[src/rtl/sbtm_arb_ctrl_if.sv]
// sbtm_arb_ctrl_if: bundles the requester, ROM and result signals of sbtm_arb_ctrl.
//   in0_*/in1_*  : two valid/ready operand requesters (8-bit operand)
//   rom_a0_*     : 32x8 a0 table, combinational read
//   rom_a1_*     : 16x3 a1 table, combinational read
//   out_*        : valid/ready result channel (8-bit result, 1-bit requester id)
//   busy         : any pipeline stage occupied
// Modport slave is the arbiter/pipeline side; master is the environment side.
interface sbtm_arb_ctrl_if;
    logic       in0_valid;
    logic [7:0] in0_x;
    logic       in0_ready;
    logic       in1_valid;
    logic [7:0] in1_x;
    logic       in1_ready;
    logic [4:0] rom_a0_addr;
    logic [7:0] rom_a0_data;
    logic [3:0] rom_a1_addr;
    logic [2:0] rom_a1_data;
    logic       out_valid;
    logic [7:0] out_y;
    logic       out_id;
    logic       out_ready;
    logic       busy;

    modport slave (
        input  in0_valid, in0_x, in1_valid, in1_x, rom_a0_data, rom_a1_data, out_ready,
        output in0_ready, in1_ready, rom_a0_addr, rom_a1_addr, out_valid, out_y, out_id, busy
    );

    modport master (
        output in0_valid, in0_x, in1_valid, in1_x, rom_a0_data, rom_a1_data, out_ready,
        input  in0_ready, in1_ready, rom_a0_addr, rom_a1_addr, out_valid, out_y, out_id, busy
    );
endinterface

[src/rtl/sbtm_arb_ctrl.sv]
// sbtm_arb_ctrl: two-requester arbiter feeding a 3-stage SBTM (symmetric bipartite table)
// evaluation pipeline.
//   clk   : sole clock, rising edge
//   rst_n : asynchronous active-low reset
//   bus   : sbtm_arb_ctrl_if.slave (requesters, ROM ports, result channel, busy)
// Stage 1 holds the granted operand and drives the ROM addresses, stage 2 holds the table
// outputs, stage 3 holds the clamped result. The whole pipe freezes while a result is
// presented and not taken.
module sbtm_arb_ctrl #(
    parameter bit FAIR = 1'b1
) (
    input logic             clk,
    input logic             rst_n,
    sbtm_arb_ctrl_if.slave  bus
);
    logic       s1_valid_q, s1_valid_d;
    logic [7:0] s1_x_q, s1_x_d;
    logic       s1_id_q, s1_id_d;
    logic       s2_valid_q, s2_valid_d;
    logic [7:0] s2_a0_q, s2_a0_d;
    logic [2:0] s2_a1_q, s2_a1_d;
    logic       s2_s_q, s2_s_d;
    logic       s2_id_q, s2_id_d;
    logic       out_valid_q, out_valid_d;
    logic [7:0] out_y_q, out_y_d;
    logic       out_id_q, out_id_d;
    logic       last_grant_q, last_grant_d;

    logic       en;
    logic       grant;
    logic       rdy0, rdy1, accept;
    logic [9:0] t;

    assign en = !(out_valid_q && !bus.out_ready);

    always_comb begin
        grant = 1'b0;
        if (bus.in0_valid && bus.in1_valid) begin
            grant = FAIR ? ~last_grant_q : 1'b0;
        end else if (bus.in1_valid) begin
            grant = 1'b1;
        end
        rdy0   = en && !grant && bus.in0_valid;
        rdy1   = en && grant && bus.in1_valid;
        accept = rdy0 || rdy1;
    end

    // 10-bit two's complement: bit 9 flags a negative difference, bit 8 an overflow past 255.
    always_comb begin
        if (s2_s_q) begin
            t = {2'b00, s2_a0_q} + {7'b0000000, s2_a1_q};
        end else begin
            t = {2'b00, s2_a0_q} - {7'b0000000, s2_a1_q};
        end
    end

    always_comb begin
        s1_valid_d   = s1_valid_q;
        s1_x_d       = s1_x_q;
        s1_id_d      = s1_id_q;
        s2_valid_d   = s2_valid_q;
        s2_a0_d      = s2_a0_q;
        s2_a1_d      = s2_a1_q;
        s2_s_d       = s2_s_q;
        s2_id_d      = s2_id_q;
        out_valid_d  = out_valid_q;
        out_y_d      = out_y_q;
        out_id_d     = out_id_q;
        last_grant_d = last_grant_q;
        if (en) begin
            s1_valid_d  = accept;
            s1_x_d      = grant ? bus.in1_x : bus.in0_x;
            s1_id_d     = grant;
            s2_valid_d  = s1_valid_q;
            s2_a0_d     = bus.rom_a0_data;
            s2_a1_d     = bus.rom_a1_data;
            s2_s_d      = s1_x_q[2];
            s2_id_d     = s1_id_q;
            out_valid_d = s2_valid_q;
            out_id_d    = s2_id_q;
            if (t[9]) begin
                out_y_d = 8'd0;
            end else if (t[8]) begin
                out_y_d = 8'd255;
            end else begin
                out_y_d = t[7:0];
            end
            if (accept) begin
                last_grant_d = grant;
            end
        end
    end

    always_ff @(posedge clk or negedge rst_n) begin
        if (!rst_n) begin
            s1_valid_q   <= 1'b0;
            s1_x_q       <= 8'd0;
            s1_id_q      <= 1'b0;
            s2_valid_q   <= 1'b0;
            s2_a0_q      <= 8'd0;
            s2_a1_q      <= 3'd0;
            s2_s_q       <= 1'b0;
            s2_id_q      <= 1'b0;
            out_valid_q  <= 1'b0;
            out_y_q      <= 8'd0;
            out_id_q     <= 1'b0;
            last_grant_q <= 1'b1;  // requester 0 wins the first tie
        end else begin
            s1_valid_q   <= s1_valid_d;
            s1_x_q       <= s1_x_d;
            s1_id_q      <= s1_id_d;
            s2_valid_q   <= s2_valid_d;
            s2_a0_q      <= s2_a0_d;
            s2_a1_q      <= s2_a1_d;
            s2_s_q       <= s2_s_d;
            s2_id_q      <= s2_id_d;
            out_valid_q  <= out_valid_d;
            out_y_q      <= out_y_d;
            out_id_q     <= out_id_d;
            last_grant_q <= last_grant_d;
        end
    end

    // a1 table stores one half of the symmetric term; the other half is read mirrored.
    assign bus.rom_a0_addr = s1_x_q[7:3];
    assign bus.rom_a1_addr = {s1_x_q[7:6], (s1_x_q[2] ? s1_x_q[1:0] : ~s1_x_q[1:0])};
    assign bus.in0_ready   = rdy0;
    assign bus.in1_ready   = rdy1;
    assign bus.out_valid   = out_valid_q;
    assign bus.out_y       = out_y_q;
    assign bus.out_id      = out_id_q;
    assign bus.busy        = s1_valid_q | s2_valid_q | out_valid_q;
endmodule

[src/flat_wrapper.sv]
// flat-port wrapper written by rule: the top's interface ports become plain ports
module sbtm_arb_ctrl_flat 
#(
    parameter bit FAIR = 1'b1
)
  (clk, rst_n, bus_in0_valid, bus_in0_x, bus_in1_valid, bus_in1_x, bus_rom_a0_data, bus_rom_a1_data, bus_out_ready, bus_in0_ready, bus_in1_ready, bus_rom_a0_addr, bus_rom_a1_addr, bus_out_valid, bus_out_y, bus_out_id, bus_busy);
  sbtm_arb_ctrl_if bus_i ();
  input logic clk;
  input logic rst_n;
  input wire logic [$bits(bus_i.in0_valid)-1:0] bus_in0_valid;
  input wire logic [$bits(bus_i.in0_x)-1:0] bus_in0_x;
  input wire logic [$bits(bus_i.in1_valid)-1:0] bus_in1_valid;
  input wire logic [$bits(bus_i.in1_x)-1:0] bus_in1_x;
  input wire logic [$bits(bus_i.rom_a0_data)-1:0] bus_rom_a0_data;
  input wire logic [$bits(bus_i.rom_a1_data)-1:0] bus_rom_a1_data;
  input wire logic [$bits(bus_i.out_ready)-1:0] bus_out_ready;
  output wire logic [$bits(bus_i.in0_ready)-1:0] bus_in0_ready;
  output wire logic [$bits(bus_i.in1_ready)-1:0] bus_in1_ready;
  output wire logic [$bits(bus_i.rom_a0_addr)-1:0] bus_rom_a0_addr;
  output wire logic [$bits(bus_i.rom_a1_addr)-1:0] bus_rom_a1_addr;
  output wire logic [$bits(bus_i.out_valid)-1:0] bus_out_valid;
  output wire logic [$bits(bus_i.out_y)-1:0] bus_out_y;
  output wire logic [$bits(bus_i.out_id)-1:0] bus_out_id;
  output wire logic [$bits(bus_i.busy)-1:0] bus_busy;
  assign bus_i.in0_valid = bus_in0_valid;
  assign bus_i.in0_x = bus_in0_x;
  assign bus_i.in1_valid = bus_in1_valid;
  assign bus_i.in1_x = bus_in1_x;
  assign bus_i.rom_a0_data = bus_rom_a0_data;
  assign bus_i.rom_a1_data = bus_rom_a1_data;
  assign bus_i.out_ready = bus_out_ready;
  assign bus_in0_ready = bus_i.in0_ready;
  assign bus_in1_ready = bus_i.in1_ready;
  assign bus_rom_a0_addr = bus_i.rom_a0_addr;
  assign bus_rom_a1_addr = bus_i.rom_a1_addr;
  assign bus_out_valid = bus_i.out_valid;
  assign bus_out_y = bus_i.out_y;
  assign bus_out_id = bus_i.out_id;
  assign bus_busy = bus_i.busy;
  sbtm_arb_ctrl #(.FAIR(FAIR)) u_core (.clk(clk), .rst_n(rst_n), .bus(bus_i));
endmodule
[config.mk]
export PLATFORM = ihp-sg13g2
export DESIGN_NAME = sbtm_arb_ctrl_flat
export DESIGN_NICKNAME = d
export VERILOG_FILES = /design/src/rtl/sbtm_arb_ctrl_if.sv /design/src/rtl/sbtm_arb_ctrl.sv /design/src/flat_wrapper.sv
export SDC_FILE = /design/constraint.sdc
export NUM_CORES = 1
export LEC_CHECK = 0
export ABC_AREA = 1
export BUFFER_PORTS_ARGS = -buffer_cell sg13g2_buf_1
export CAP_MARGIN = 10
export CORE_MARGIN = 24
export CORE_UTILIZATION = 48
export CTS_CLUSTER_DIAMETER = 40
export DETAILED_ROUTE_END_ITERATION = 6
export GPL_TIMING_DRIVEN = 0
export PLACE_DENSITY = 0.77
export SLEW_MARGIN = 10
export SYNTH_ARGS = -nofsm -noshare
export SYNTH_HDL_FRONTEND = slang
export SYNTH_SLANG_ARGS = --single-unit
export TNS_END_PERCENT = 5
[constraint.sdc]
create_clock -name clk -period 1.1 [get_ports clk]
set_clock_uncertainty 0.2 [all_clocks]
set_input_delay 0.055 -clock clk [delete_from_list [all_inputs] [get_ports clk]]
set_output_delay 0.055 -clock clk [all_outputs]
set_load 0.005 [all_outputs]
## After elaboration in Yosys (flattened, before gate mapping)

Index checks and enable logic that the tools add are counted.
Widths: inputs -> output; s select.

- Add/sub/neg operators: 2
- Mux-type cells: 7
- Bitwise operators: 5
- Reduce and logical (&&, ||, !) cells: 11

Operators with widths:

| operator | number |
|---|---|
| $mux 8 | 3 |
| $mux 10 | 1 |
| $add 8x3->9 | 1 |
| $sub 8x3->9 | 1 |
| $logic_and 1x1->1 | 6 |
| $logic_not 1->1 | 3 |
| $mux 1 | 2 |
| $mux 2 | 1 |
| $not 1->1 | 2 |
| $not 2->2 | 1 |
| $or 1x1->1 | 2 |
| $reduce_and 2->1 | 1 |
| $logic_or 1x1->1 | 1 |

- Bits in registers: 35
- Input port bits: 32
- Output and inout port bits: 22
- Logic and storage cells: 37

## Longest topological paths before layout

Gate-level depths: netlist (run 1).

- Depth after elaboration: 7
- Depth in mapped cells: 12
- Depth with buffers taken out: 12

## Worst setup path after synthesis (run 1)

OpenSTA, ideal clock, no wires.

- Kind: flip-flop to flip-flop
- From: reg u_core.s2_a0_q[1]
- To: reg u_core.out_y_q[5] (netlist: u_core.bus.out_y[5])
- Library setup time: 0.117 ns
- Arrival time: 0.890 ns
- Required time: 0.783 ns
- Slack: -0.108 ns
- Cell stages (with the launch flop): 11
- Buffers on the path: 0
- Clock period less this slack: 1.208 ns
- Path through: dfrbpq_1 -> nand2_2 -> nand2_2 -> nand2_2 -> nand2_2 -> nand3_1 -> nor2_2 -> nand3_1 -> nand3_1 -> nand2_1 -> nand2_1

- Cells in the longest elaborated chain, start to end: 4
- Elaborated cells between the ends (all ways): 5
- Classes of those cells: 2 x add/sub; 3 x mux

Ends and longest elaborated chain:

| item | RTL line | text |
|---|---|---|
| start: declaration | sbtm_arb_ctrl.sv:20 | `logic [7:0] s2_a0_q, s2_a0_d;` |
| start signal: assignment | sbtm_arb_ctrl.sv:100 | `s2_a0_q <= 8'd0;` |
| start signal: assignment | sbtm_arb_ctrl.sv:113 | `s2_a0_q <= s2_a0_d;` |
| $sub 8x3->9 / $add 8x3->9 (equally long branches) | sbtm_arb_ctrl.sv:53, sbtm_arb_ctrl.sv:51 |  |
| $mux 10 * | sbtm_arb_ctrl.sv:50 | `if (s2_s_q) begin` |
| $mux 8 | sbtm_arb_ctrl.sv:83 | `end else if (t[8]) begin` |
| $mux 8 * | sbtm_arb_ctrl.sv:81 | `if (t[9]) begin` |
| end signal: assignment | sbtm_arb_ctrl.sv:118 | `out_y_q <= out_y_d;` |
| end: declaration | sbtm_arb_ctrl.sv:25 | `logic [7:0] out_y_q, out_y_d;` |

Mark *: on every way between the ends. The rest lies on a longest branch, timed or not.
A chain may end at the register's enable or synchronous reset.

## Worst setup path in the final report (run 1)

- From: reg u_core.s2_a0_q[0]
- To: reg u_core.out_y_q[6] (netlist: u_core.bus.out_y[6])

The elaborated chain is that of the path after synthesis.

==> key figures, run 1 <==
Drt
  • Vias/cell: 5.52
  • Post-DR wirelength/cell: 24.7 um
  • Residual DRC count: 0
  • Metal2 Routed Length: 4.69 mm
  • Metal4 wire len: about 520 um
  • Final ANT Viol Nets: 0
  • First drt pass iteration count: 4
  • Initial DRC Count: 167
  • Post-Route WL: 8.55 mm
  • Metal3 WL: around 3.3 mm
  • Vias after detailed routing: 1910

Clocking
  • Root buffer cell: buf_4
  • Clock tree buffer depth: 2
  • Clock tree sinks: 35
  • Worst-path clk slew: 0.04 ns
  • Cts bufs inserted: 9
  • Max H-tree Level: 3
  • Clock Latency Late Sink: 0.23 ns
  • TritonCTS clock tree: built

Die
  • I/O pin count: between 50 and 60
  • Tap Count: 0
  • Die Wd: around 130 um
  • Vert. Die Dim: 131 um
  • Starting Density: 0.506
  • Die area: 17200 um^2
  • Num rows: 21
  • Core area: 6590 um^2

Critical path
  • Worst EP arrival: 1.20 ns
  • Most used cell, CP: nand2_1
  • Reg2Reg Capture Point: u_core.bus.out_y[6]$_DFFE_PN0N_
  • Worst setup EP type: flip-flop
  • Max FO, Critical Path: 4
  • Crit path max-delay family: simple AND/OR/NAND/NOR gates
  • Worst Setup SP: u_core.s2_a0_q[0]$_DFFE_PN0N_
  • Startpoint types: flip-flop
  • Max incr delay on CP: ~0.20 ns
  • RR Startpoint: u_core.s2_a0_q[0]$_DFFE_PN0N_
  • WS Path Type: reg -> reg
  • Critical path buffers and inverters: 2
  • Critical-path top delay cell: dfrbpq_2
  • CP Cell Sequence: inv_1 -> nand2_2 -> nand2_1 -> nand2_2 -> nand2_2 -> nand4_1 -> buf_2 -> nor2_1 -> nor2_1 -> nand2_1 -> nand2_1 -> nand2_1
  • Flop2flop setup slack: -0.19 ns
  • Critical path required time: about 1.0 ns
  • Register-to-Register Path Depth: 12

STA
  • Final WS setup: -0.190 ns
  • Hold Violations, Final: 0
  • Final Max Slew Viols: 0
  • Final setup fails: 9
  • Achievable frequency: 775 MHz
  • Crit path time final: 1.29 ns
  • Worst Tran Pin Value: 0.245 ns
  • Fin crit share: 1.17
  • Final hold slack: around 0.016 ns
  • RSZ-0062 raised after global routing: true
  • Slew headroom: 0.902
  • Max-fanout violation count: 0

Global route
  • Largest net degree at the start of global routing: 9
  • Initial antenna violation count: 0
  • Vias in the first global route: approximately 1900
  • All-Layer GR Usage: 0.0647
  • First-pass GRT wire length: 12.3 mm
  • GR Overflow Total: 0

Min path
  • Hold Crit Class: in -> reg
  • Worst hold start: bus_out_ready
  • Worst Hold End: u_core.bus.out_y[4]$_DFFE_PN0N_
  • Hold Path Cell Cnt: 6

Finish
  • Diode count: 0
  • Area grow syn2layout: 43.3%
  • Final nets: 373
  • Fraction of layout cells with a size suffix above 1: 0.168
  • Final std cell area, no fill: 4780 um^2

Synth
  • Synthesized flop and latch total: 35
  • Seq/Total Area, Yosys: 0.514
  • Synthesized Nets: approximately 260
  • Synth warn: 1
  • Cell count after synthesis: 230
  • Dominant cells by area after synthesis: dfrbpq_1 (51%), nand2_1 (12%), a21oi_1 (4.6%)
  • Mean Syn Cell Area: 14.5 um^2
  • Post-synth top area share: 0.514
  • Synth area leader: dfrbpq_1
  • Yosys cell types: 22
  • Netlist Area Pre-Place: between 3000 and 4000 um^2

Power
  • Pwr Density: 1010 nW/um^2
  • Leakage: 0.159 uW
  • Max IR drop VDD: about 12000 uV
  • Pwr Total: 4840 uW

Run
  • MaxCap Viol Count: 0

Placement
  • Dpl hpwl: 5.56 mm
  • Port Buffer Count: 53
  • Cell Area, Placed: 3810 um^2
  • Gpl congestion: 0.542

Outcome
  • Failing checks: negative setup slack
  • Status: finished, violations left
worst max path at each step:
stage	cells past startpoint	to	slack [ns]
floorplan	10	u_core.bus.out_y[6]$_DFFE_PN0N_	-0.07
global placement	1	u_core.bus.out_y[0]$_DFFE_PN0N_	-0.22
detailed placement	7	u_core.s2_a0_q[2]$_DFFE_PN0N_	-0.31
CTS	10	u_core.bus.out_y[2]$_DFFE_PN0N_	-0.17
global route	10	u_core.bus.out_y[0]$_DFFE_PN0N_	-0.28
finish	12	u_core.bus.out_y[6]$_DFFE_PN0N_	-0.19
synthesized netlist by cell type:
cell	instances
nor2_1	16
a22oi_1	3
a21o_1	1
nor3_2	1
a21oi_1	17
nor2_2	2
nand2_1	56
inv_2	2
xor2_1	2
dfrbpq_1	35
inv_1	24
xnor2_1	4
nand2_2	10
nand2b_1	5
nand4_1	3
nor2b_2	1
o21ai_1	17
nor3_1	1
nand3_1	12
nor2b_1	1
mux2_1	2
buf_1	15
cell families after synthesis:
| group | share of synthesized area |
|---|---|
| xor+xnor | 0.0261 |
| compound gates | 0.106 |
| flops | 0.514 |
| simple gates | 0.266 |
| buf+inv | 0.0762 |
| mux | 0.0109 |
registers in the layout, summed over array words and instances, names as in the netlist, 3 cells and up:
register,count
u_core.s2_a1_q,3
u_core.bus.out_y,8
u_core.s1_x_q,8
u_core.s2_a0_q,8
layout by cell type (no fill, tap or decap), drive strengths merged:
master        n
dfrbpq       35
a22oi         3
buf          97
nand2b        5
nand4         3
a21oi        17
inv          31
a21o          1
nand3        12
xor2          2
nand2        66
nor2b         2
nor2         18
dlygate4sd3  29
xnor2         4
nor3          2
o21ai        17
mux2          2
per-layer routing:
| layer | global-route usage | part of all wire | vias to the layer above |
|---|---|---|---|
| Metal5 | 0 | 0.00035 | - |
| Metal4 | 0.00343 | 0.061 | 2 |
| Metal3 | 0.0924 | 0.39 | 71 |
| Metal2 | 0.173 | 0.55 | 850 |
| Metal1 | - | - | 987 |
report_power, final:
group          total (uW)  internal [uW]  switching, uW
Sequential           2560           2340            214
Clock                 648            334            314
Combinational        1640            797            838
final cells by class:
cell class	count	area, um^2
Sequential cell	35	1730
Multi-Input combinational cell	154	1390
Buffer	15	185
Fill cell	280	1810
Timing Repair Buffer	100	1150
Clock inverter	5	27.2
Clock buffer	11	145
Inverter	26	156
through the flow:
stage	setup TNS (ns)	cells	util	worst slack [ns]
after floorplan	-0.452	230	-	-0.0722
after global placement	-10.19	283	0.565	-0.215
after detailed placement	-6.75	295	0.578	-0.307
after CTS	-1.38	344	0.704	-0.171
after global routing	-2.43	346	0.725	-0.284
final	-1.39	346	0.725	-0.190
tightest hold or removal path, cell delays in order:
cell,delay [ns]
buf_1,0.06
nor2_2,0.04
buf_8,0.08
buf_2,0.09
nand2_1,0.04
nand2_1,0.04
repair_timing:
action | CTS | global route
gates resized for setup | 34 | 17
hold buffers | 29 | 0
endpoints found under the setup margin | 37 | 31
pin swaps | 3 | 2
endpoints found under the hold margin | 22 | 0
setup buffers | 4 | 2
No activity file was read; power rests on OpenSTA's default activity.
==> run 2, diff against run 1 <==
--- a/config.mk
+++ b/config.mk
@@ -9,11 +9,12 @@
 export BUFFER_PORTS_ARGS = -buffer_cell sg13g2_buf_1
 export CAP_MARGIN = 10
 export CORE_MARGIN = 24
-export CORE_UTILIZATION = 48
+export CORE_UTILIZATION = 49
+export CTS_BUF_LIST = sg13g2_buf_4
 export CTS_CLUSTER_DIAMETER = 40
 export DETAILED_ROUTE_END_ITERATION = 6
 export GPL_TIMING_DRIVEN = 0
-export PLACE_DENSITY = 0.77
+export PLACE_DENSITY = 0.79
 export SLEW_MARGIN = 10
 export SYNTH_ARGS = -nofsm -noshare
 export SYNTH_HDL_FRONTEND = slang
==> key figures, run 2 (same netlist as run 1, synthesis figures left out) <==
Outcome
  • Status: finished, violations left
  • Failing checks: negative setup slack

Drt
  • Vias after detailed routing: 2021 (+5.8%)
  • Vias/cell: 5.68 (+2.8%)
  • Initial DRC Count: 109 (-35%)
  • Final ANT Viol Nets: 0 (unchanged)
  • Residual DRC count: 0 (unchanged)
  • Post-DR wirelength/cell: 24.2 um (-1.9%)
  • Post-Route WL: 8.62 mm (+0.89%)
  • First drt pass iteration count: 4 (unchanged)

Critical path
  • Max FO, Critical Path: 4 (unchanged)
  • Worst EP arrival: 1.21 ns (about the same)
  • Startpoint types: flip-flop
  • RR Startpoint: u_core.s2_a0_q[1]$_DFFE_PN0N_
  • Reg2Reg Capture Point: u_core.bus.out_y[3]$_DFFE_PN0N_
  • Register-to-Register Path Depth: 11 (-1)
  • Critical path required time: 1.00 ns (about the same)
  • Worst setup EP type: flip-flop
  • Flop2flop setup slack: -0.21 ns (-0.02 ns)
  • WS Path Type: reg -> reg

Finish
  • Fin cells: 356 (+2.9%)
  • Final nets: 383 (+2.7%)
  • Area grow syn2layout: 44.1%
  • Fillers: 274 (-2.1%)
  • Diode count: 0 (unchanged)
  • Fraction of layout cells with a size suffix above 1: 0.163 (-0.00471)
  • Most common cell after layout, fill and taps aside: buf_1
  • Commonest cells after routing, fill and taps aside: buf_1 (79), nand2_1 (53), inv_1 (29), dlygate4sd3_1 (29), dfrbpq_1 (28)

Clocking
  • Max H-tree Level: 3 (unchanged)
  • TritonCTS clock tree: built
  • Clock tree sinks: 35 (unchanged)
  • Root buffer cell: buf_4
  • Clock tree buffer depth: 2 (unchanged)
  • Clock Latency Late Sink: 0.22 ns (about the same)
  • Worst-path clk slew: 0.04 ns (about the same)
  • Cts bufs inserted: 9 (unchanged)

STA
  • Hold Violations, Final: 0 (unchanged)
  • Final setup fails: 9 (unchanged)
  • Worst Tran Pin Value: 0.247 ns (+0.00198 ns)
  • Fin crit share: 1.19 (+0.0212)
  • RSZ-0062 raised after global routing: true
  • Achievable frequency: 762 MHz (-1.8%)
  • Slew headroom: 0.901 (about the same)
  • Setup TNS: -1.49 ns (-0.0933 ns)
  • Max-fanout violation count: 0 (unchanged)
  • Final WS setup: -0.213 ns (-0.0233 ns)
  • Final Max Slew Viols: 0 (unchanged)
  • Crit path time final: 1.31 ns (+0.0233 ns)
  • Final hold slack: 0.0520 ns (+0.0363 ns)

Die
  • Num rows: 21 (unchanged)
  • Core area: 6520 um^2 (-1.2%)
  • Die Wd: 130 um (-0.65%)
  • Tap Count: 0 (unchanged)
  • Die area: 17000 um^2 (-1.3%)
  • I/O pin count: 54 (unchanged)
  • Vert. Die Dim: 130 um (-0.65%)
  • Starting Density: 0.512 (+0.00591)

Global route
  • Vias in the first global route: 1867 (-0.53%)
  • GR Overflow Total: 0 (unchanged)
  • First-pass GRT wire length: 12.9 mm (+5.0%)
  • Largest net degree at the start of global routing: 9 (unchanged)
  • All-Layer GR Usage: 0.0684 (+0.00369)
  • Initial antenna violation count: 0 (unchanged)

Placement
  • Dpl hpwl: 5.46 mm (-1.8%)
  • Gpl congestion: 0.561 (+3.5%)
  • Placed Cells incl. Taps: 296 (+0.34%)
  • Port Buffer Count: 53 (unchanged)
  • Place WS: -0.270 ns (+0.0369 ns)

Power
  • Switching portion of total power: 0.282 (-0.000674)
  • Leakage: 0.151 uW (-5.3%)
  • Seq pwr share: 0.527 (about the same)
  • Clock share of power: 0.130 (-0.004)
  • Combinational share of power: 0.343 (+0.005)
  • Cell Int Power: 3470 uW (-0.18%)
  • P_sw: 1360 uW (-0.51%)
  • Max IR drop VDD: 9470 uV (-22%)
  • Pwr Density: 1000 nW/um^2 (-0.80%)

Min path
  • Worst hold start: bus_in1_valid
  • Hold Path Cell Cnt: 6 (unchanged)
  • Hold Crit Class: in -> reg
  • Worst Hold End: u_core.s1_id_q$_DFFE_PN0N_

Run
  • MaxCap Viol Count: 0 (unchanged)
==> run 2: cell types whose count changed in the layout (fill, tap and decap cells not counted) <==
cell / before / now
buf_1: 70 / 79
buf_16: 2 / 1
buf_2: 5 / 6
buf_4: 12 / 11
inv_1: 27 / 29
inv_2: 2 / 3
inv_4: 2 / 1
nor2_1: 14 / 13
nor2_2: 4 / 5
==> run 2: worst max path at each step <==
stage	from	to	cells past startpoint
after floorplan	u_core.s2_a0_q[1]$_DFFE_PN0N_	u_core.bus.out_y[6]$_DFFE_PN0N_	10
after global placement	rst_n	u_core.s2_a0_q[1]$_DFFE_PN0N_	1
after detailed placement	u_core.bus.out_valid$_DFFE_PN0N_	u_core.s2_a0_q[2]$_DFFE_PN0N_	7
after CTS	u_core.s2_a0_q[1]$_DFFE_PN0N_	u_core.bus.out_y[4]$_DFFE_PN0N_	9
after global routing	u_core.s2_a0_q[2]$_DFFE_PN0N_	u_core.bus.out_y[3]$_DFFE_PN0N_	11
final	u_core.s2_a0_q[1]$_DFFE_PN0N_	u_core.bus.out_y[3]$_DFFE_PN0N_	11
==> run 2: metal layers <==
metal	vias up	routed length (um)	global-route usage
Metal1	997	-	-
Metal2	914	4680	0.186
Metal3	106	3430	0.0958
Metal4	4	510	0.00347
Metal5	-	12	0
==> run 2: power groups by stage <==
| stage | Combinational (uW) | Clock [uW] | Sequential, uW |
|---|---|---|---|
| after floorplan | 831 | 0 | 2510 |
| after global placement | 1200 | 0 | 2530 |
| after detailed placement | 1260 | 0 | 2540 |
| after CTS | 1470 | 639 | 2530 |
| after global routing | 1840 | 699 | 2580 |
| final | 1660 | 626 | 2540 |
==> run 2: metrics by stage <==
| stage | util | total power, uW | area, um^2 |
|---|---|---|---|
| 2_1_floorplan | - | 3340 | 3340 |
| 3_3_place_gp | 0.571 | 3730 | 3720 |
| 3_5_place_dp | 0.586 | 3800 | 3820 |
| 4_1_cts | 0.711 | 4640 | 4630 |
| 5_1_grt | 0.737 | 5120 | 4800 |
| 6_report | 0.737 | 4830 | 4800 |
==> run 2: worst max-delay path, cell delays in order (launching register included) <==
cell and delay [ns]:
dfrbpq_2 0.22, xnor2_1 0.12, nand2_1 0.09, nand2_2 0.04, nand2_2 0.06, buf_1 0.08, nand2_1 0.05, nand2_1 0.09
xnor2_1 0.12, nand2_1 0.05, nand2_1 0.05, nand2_1 0.04
==> run 2: area by class of cell <==
| type | instances | area, um^2 | share of cell area |
|---|---|---|---|
| timing repair buffer | 110 | 1200 | 0.249 |
| multi-input combinational | 154 | 1390 | 0.289 |
| clock buffer | 9 | 131 | 0.0272 |
| inverter | 26 | 152 | 0.0317 |
| sequential | 35 | 1730 | 0.360 |
| buffer | 15 | 169 | 0.0351 |
| clock inverter | 7 | 38.1 | 0.00793 |
==> run 2: timing repair <==
item,4_1_cts,5_1_grt
endpoints found under the setup margin,35,33
pin swaps,6,7
hold endpoints to repair,23,0
resized for setup,22,25
setup buffers,12,4
hold buffers,29,0
==> run 3, diff against run 2 <==
--- a/config.mk
+++ b/config.mk
@@ -13,8 +13,10 @@
 export CTS_BUF_LIST = sg13g2_buf_4
 export CTS_CLUSTER_DIAMETER = 40
 export DETAILED_ROUTE_END_ITERATION = 6
+export GPL_ROUTABILITY_DRIVEN = 0
 export GPL_TIMING_DRIVEN = 0
 export PLACE_DENSITY = 0.79
+export REMOVE_ABC_BUFFERS = 1
 export SLEW_MARGIN = 10
 export SYNTH_ARGS = -nofsm -noshare
 export SYNTH_HDL_FRONTEND = slang
==> key figures, run 3 (same netlist as run 1, synthesis figures left out) <==
Min path
  • Hold Path Cell Cnt: 5 (-1)
  • Worst hold start: bus_out_ready
  • Worst Hold End: u_core.bus.out_y[3]$_DFFE_PN0N_
  • Hold Crit Class: in -> reg

STA
  • Hold Violations, Final: 3 (+3)
  • Max-fanout violation count: 0 (unchanged)
  • Worst Tran Pin Value: 0.233 ns (-0.0137 ns)
  • Fin crit share: 1.16 (-0.0291)
  • RSZ-0062 raised after global routing: true
  • Crit path time final: 1.28 ns (-0.0320 ns)
  • Slew headroom: 0.907 (+0.00547)
  • Final WS setup: -0.181 ns (+0.0320 ns)
  • Final hold slack: -0.0695 ns (-0.122 ns)
  • Achievable frequency: 780 MHz (+2.5%)
  • Final setup fails: 11 (+2)
  • Final Max Slew Viols: 0 (unchanged)

Outcome
  • Status: finished, violations left
  • Failing checks: negative hold slack, negative setup slack

Clocking
  • Clock tree buffer depth: 2 (unchanged)
  • Hold bufs inserted after CTS: 28 (-3.4%)
  • Clock tree sinks: 35 (unchanged)
  • Clock Latency Late Sink: 0.23 ns (about the same)
  • Cts bufs inserted: 9 (unchanged)
  • TritonCTS clock tree: built
  • Max H-tree Level: 3 (unchanged)
  • Root buffer cell: buf_4
  • Worst-path clk slew: 0.04 ns (about the same)

Die
  • Die Wd: 130 um (unchanged)
  • Vert. Die Dim: 130 um (unchanged)
  • Starting Density: 0.512 (unchanged)
  • Num rows: 21 (unchanged)
  • Core area: 6520 um^2 (unchanged)
  • Die area: 17000 um^2 (unchanged)
  • I/O pin count: 54 (unchanged)
  • Tap Count: 0 (unchanged)

Critical path
  • Max FO, Critical Path: 5 (+1)
  • Most used cell, CP: nand2_2
  • RR Startpoint: u_core.s2_a1_q[0]$_DFFE_PN0N_
  • Worst EP arrival: 1.19 ns (-0.02 ns)
  • Reg2Reg Capture Point: u_core.bus.out_y[0]$_DFFE_PN0N_
  • WS Path Type: reg -> reg
  • Critical path buffers and inverters: 1 (unchanged)
  • Max incr delay on CP: 0.21 ns (about the same)
  • CP Cell Sequence: nand2_2 -> nand2_2 -> nand2_2 -> nand2_2 -> nand3_1 -> nor2_2 -> nand3_1 -> buf_4 -> nand3_1 -> nand2_1 -> nand2_1
  • Register-to-Register Path Depth: 11 (unchanged)
  • Crit path max-delay family: simple AND/OR/NAND/NOR gates
  • Flop2flop setup slack: -0.18 ns (+0.03 ns)
  • Startpoint types: flip-flop
  • Worst setup EP type: flip-flop
  • Critical path required time: 1.01 ns (about the same)
  • Critical-path top delay cell: dfrbpq_2

Drt
  • Metal4 wire len: 299 um (-41%)
  • Post-Route WL: 7.41 mm (-14%)
  • Initial DRC Count: 97 (-11%)
  • First drt pass iteration count: 4 (unchanged)
  • Residual DRC count: 0 (unchanged)
  • Post-DR wirelength/cell: 22.0 um (-9.0%)
  • Vias after detailed routing: 1803 (-11%)
  • Metal3 WL: 3.38 mm (-1.2%)
  • Final ANT Viol Nets: 0 (unchanged)
  • Metal2 Routed Length: 3.72 mm (-20%)
  • Vias/cell: 5.37 (-5.5%)

Placement
  • Place WS: -0.326 ns (-0.0565 ns)
  • Port Buffer Count: 53 (unchanged)
  • Cell Area, Placed: 3730 um^2 (-2.2%)
  • Dpl hpwl: 5.12 mm (-6.3%)

Finish
  • Most common cell after layout, fill and taps aside: buf_1
  • Fillers: 316 (+15%)
  • Fraction of layout cells with a size suffix above 1: 0.158 (-0.00518)
  • Area grow syn2layout: 35.6%
  • Commonest cells after routing, fill and taps aside: buf_1 (65), nand2_1 (54), dlygate4sd3_1 (28)
  • Final nets: 365 (-4.7%)
  • Diode count: 0 (unchanged)
  • Final std cell area, no fill: 4520 um^2 (-5.9%)

Global route
  • GR Overflow Total: 0 (unchanged)
  • First-pass GRT wire length: 11.5 mm (-11%)
  • Initial antenna violation count: 0 (unchanged)
  • All-Layer GR Usage: 0.0606 (-0.00784)
  • Vias in the first global route: 1788 (-4.2%)
  • Largest net degree at the start of global routing: 9 (unchanged)

Power
  • Max IR drop VDD: 11200 uV (+18%)
  • Leakage: 0.156 uW (+3.7%)
  • Pwr Total: 4530 uW (-6.1%)
  • Pwr Density: 1000 nW/um^2 (-0.25%)

Run
  • MaxCap Viol Count: 0 (unchanged)
run 3: cell types whose count changed in the layout (fill, tap and decap cells not counted), moves of 2 or more:
cell | before | now
buf_8 | 8 | 2
nor2_2 | 5 | 3
inv_1 | 29 | 27
buf_2 | 6 | 9
buf_1 | 79 | 65
nor2_1 | 13 | 15
run 3: report_power, final:
part           total [uW]  switching [uW]  internal (uW)
Clock                 615             302            313
Combinational        1370             726            643
Sequential           2550             202           2340
run 3: worst reg2reg max path: stages (launching register included):
cell	delay [ns]
dfrbpq_2	0.21
nand2_2	0.06
nand2_2	0.04
nand2_2	0.05
nand2_2	0.04
nand3_1	0.11
nor2_2	0.08
nand3_1	0.12
buf_4	0.12
nand3_1	0.04
nand2_1	0.05
nand2_1	0.04
run 3: how the worst max path moves through the flow:
stage	start	to	slack [ns]	depth (start not counted)
after floorplan	u_core.bus.out_valid$_DFFE_PN0N_	u_core.bus.out_y[4]$_DFFE_PN0N_	-1.0	6
after detailed placement	u_core.bus.out_valid$_DFFE_PN0N_	u_core.bus.out_y[2]$_DFFE_PN0N_	-0.33	9
final	u_core.s2_a1_q[0]$_DFFE_PN0N_	u_core.bus.out_y[0]$_DFFE_PN0N_	-0.18	11
after CTS	u_core.s2_a0_q[1]$_DFFE_PN0N_	u_core.bus.out_y[5]$_DFFE_PN0N_	-0.13	10
after global routing	u_core.s2_a1_q[1]$_DFFE_PN0N_	u_core.bus.out_y[0]$_DFFE_PN0N_	-0.26	11
after global placement	u_core.bus.out_valid$_DFFE_PN0N_	u_core.bus.out_y[6]$_DFFE_PN0N_	-1.56	6
run 3: layout make-up:
| cell class | instances | area [um^2] | share of cell area |
|---|---|---|---|
| Multi-Input combinational cell | 154 | 1380 | 0.305 |
| Clock inverter | 5 | 27.2 | 0.00602 |
| Inverter | 26 | 152 | 0.0337 |
| Timing Repair Buffer | 107 | 1100 | 0.244 |
| Sequential cell | 35 | 1730 | 0.383 |
| Clock buffer | 9 | 131 | 0.0289 |
run 3: routing by layer:
metal   global-route usage  vias to the layer above  share of wire
Metal5                   0                        -              0
Metal4             0.00133                        0          0.040
Metal3              0.0982                       64           0.46
Metal2               0.149                      777           0.50
Metal1                   -                      962              -
run 3: timing repair:
action	4_1_cts	5_1_grt
pin swaps	2	2
hold endpoints to repair	22	3
resized for setup	24	8
setup buffers	8	2
endpoints found under the setup margin	34	25
run 3: stage by stage:
stage	hold slack [ns]	TNS (ns)	cells	utilization
3_3_place_gp	0.0261	-52.87	268	0.554
6_report	-0.0695	-1.49	336	0.694
5_1_grt	-0.0554	-2.51	336	0.694
2_1_floorplan	-0.0480	-29.83	215	-
4_1_cts	-0.0760	-1.20	334	0.688
3_5_place_dp	0.0313	-5.36	285	0.573
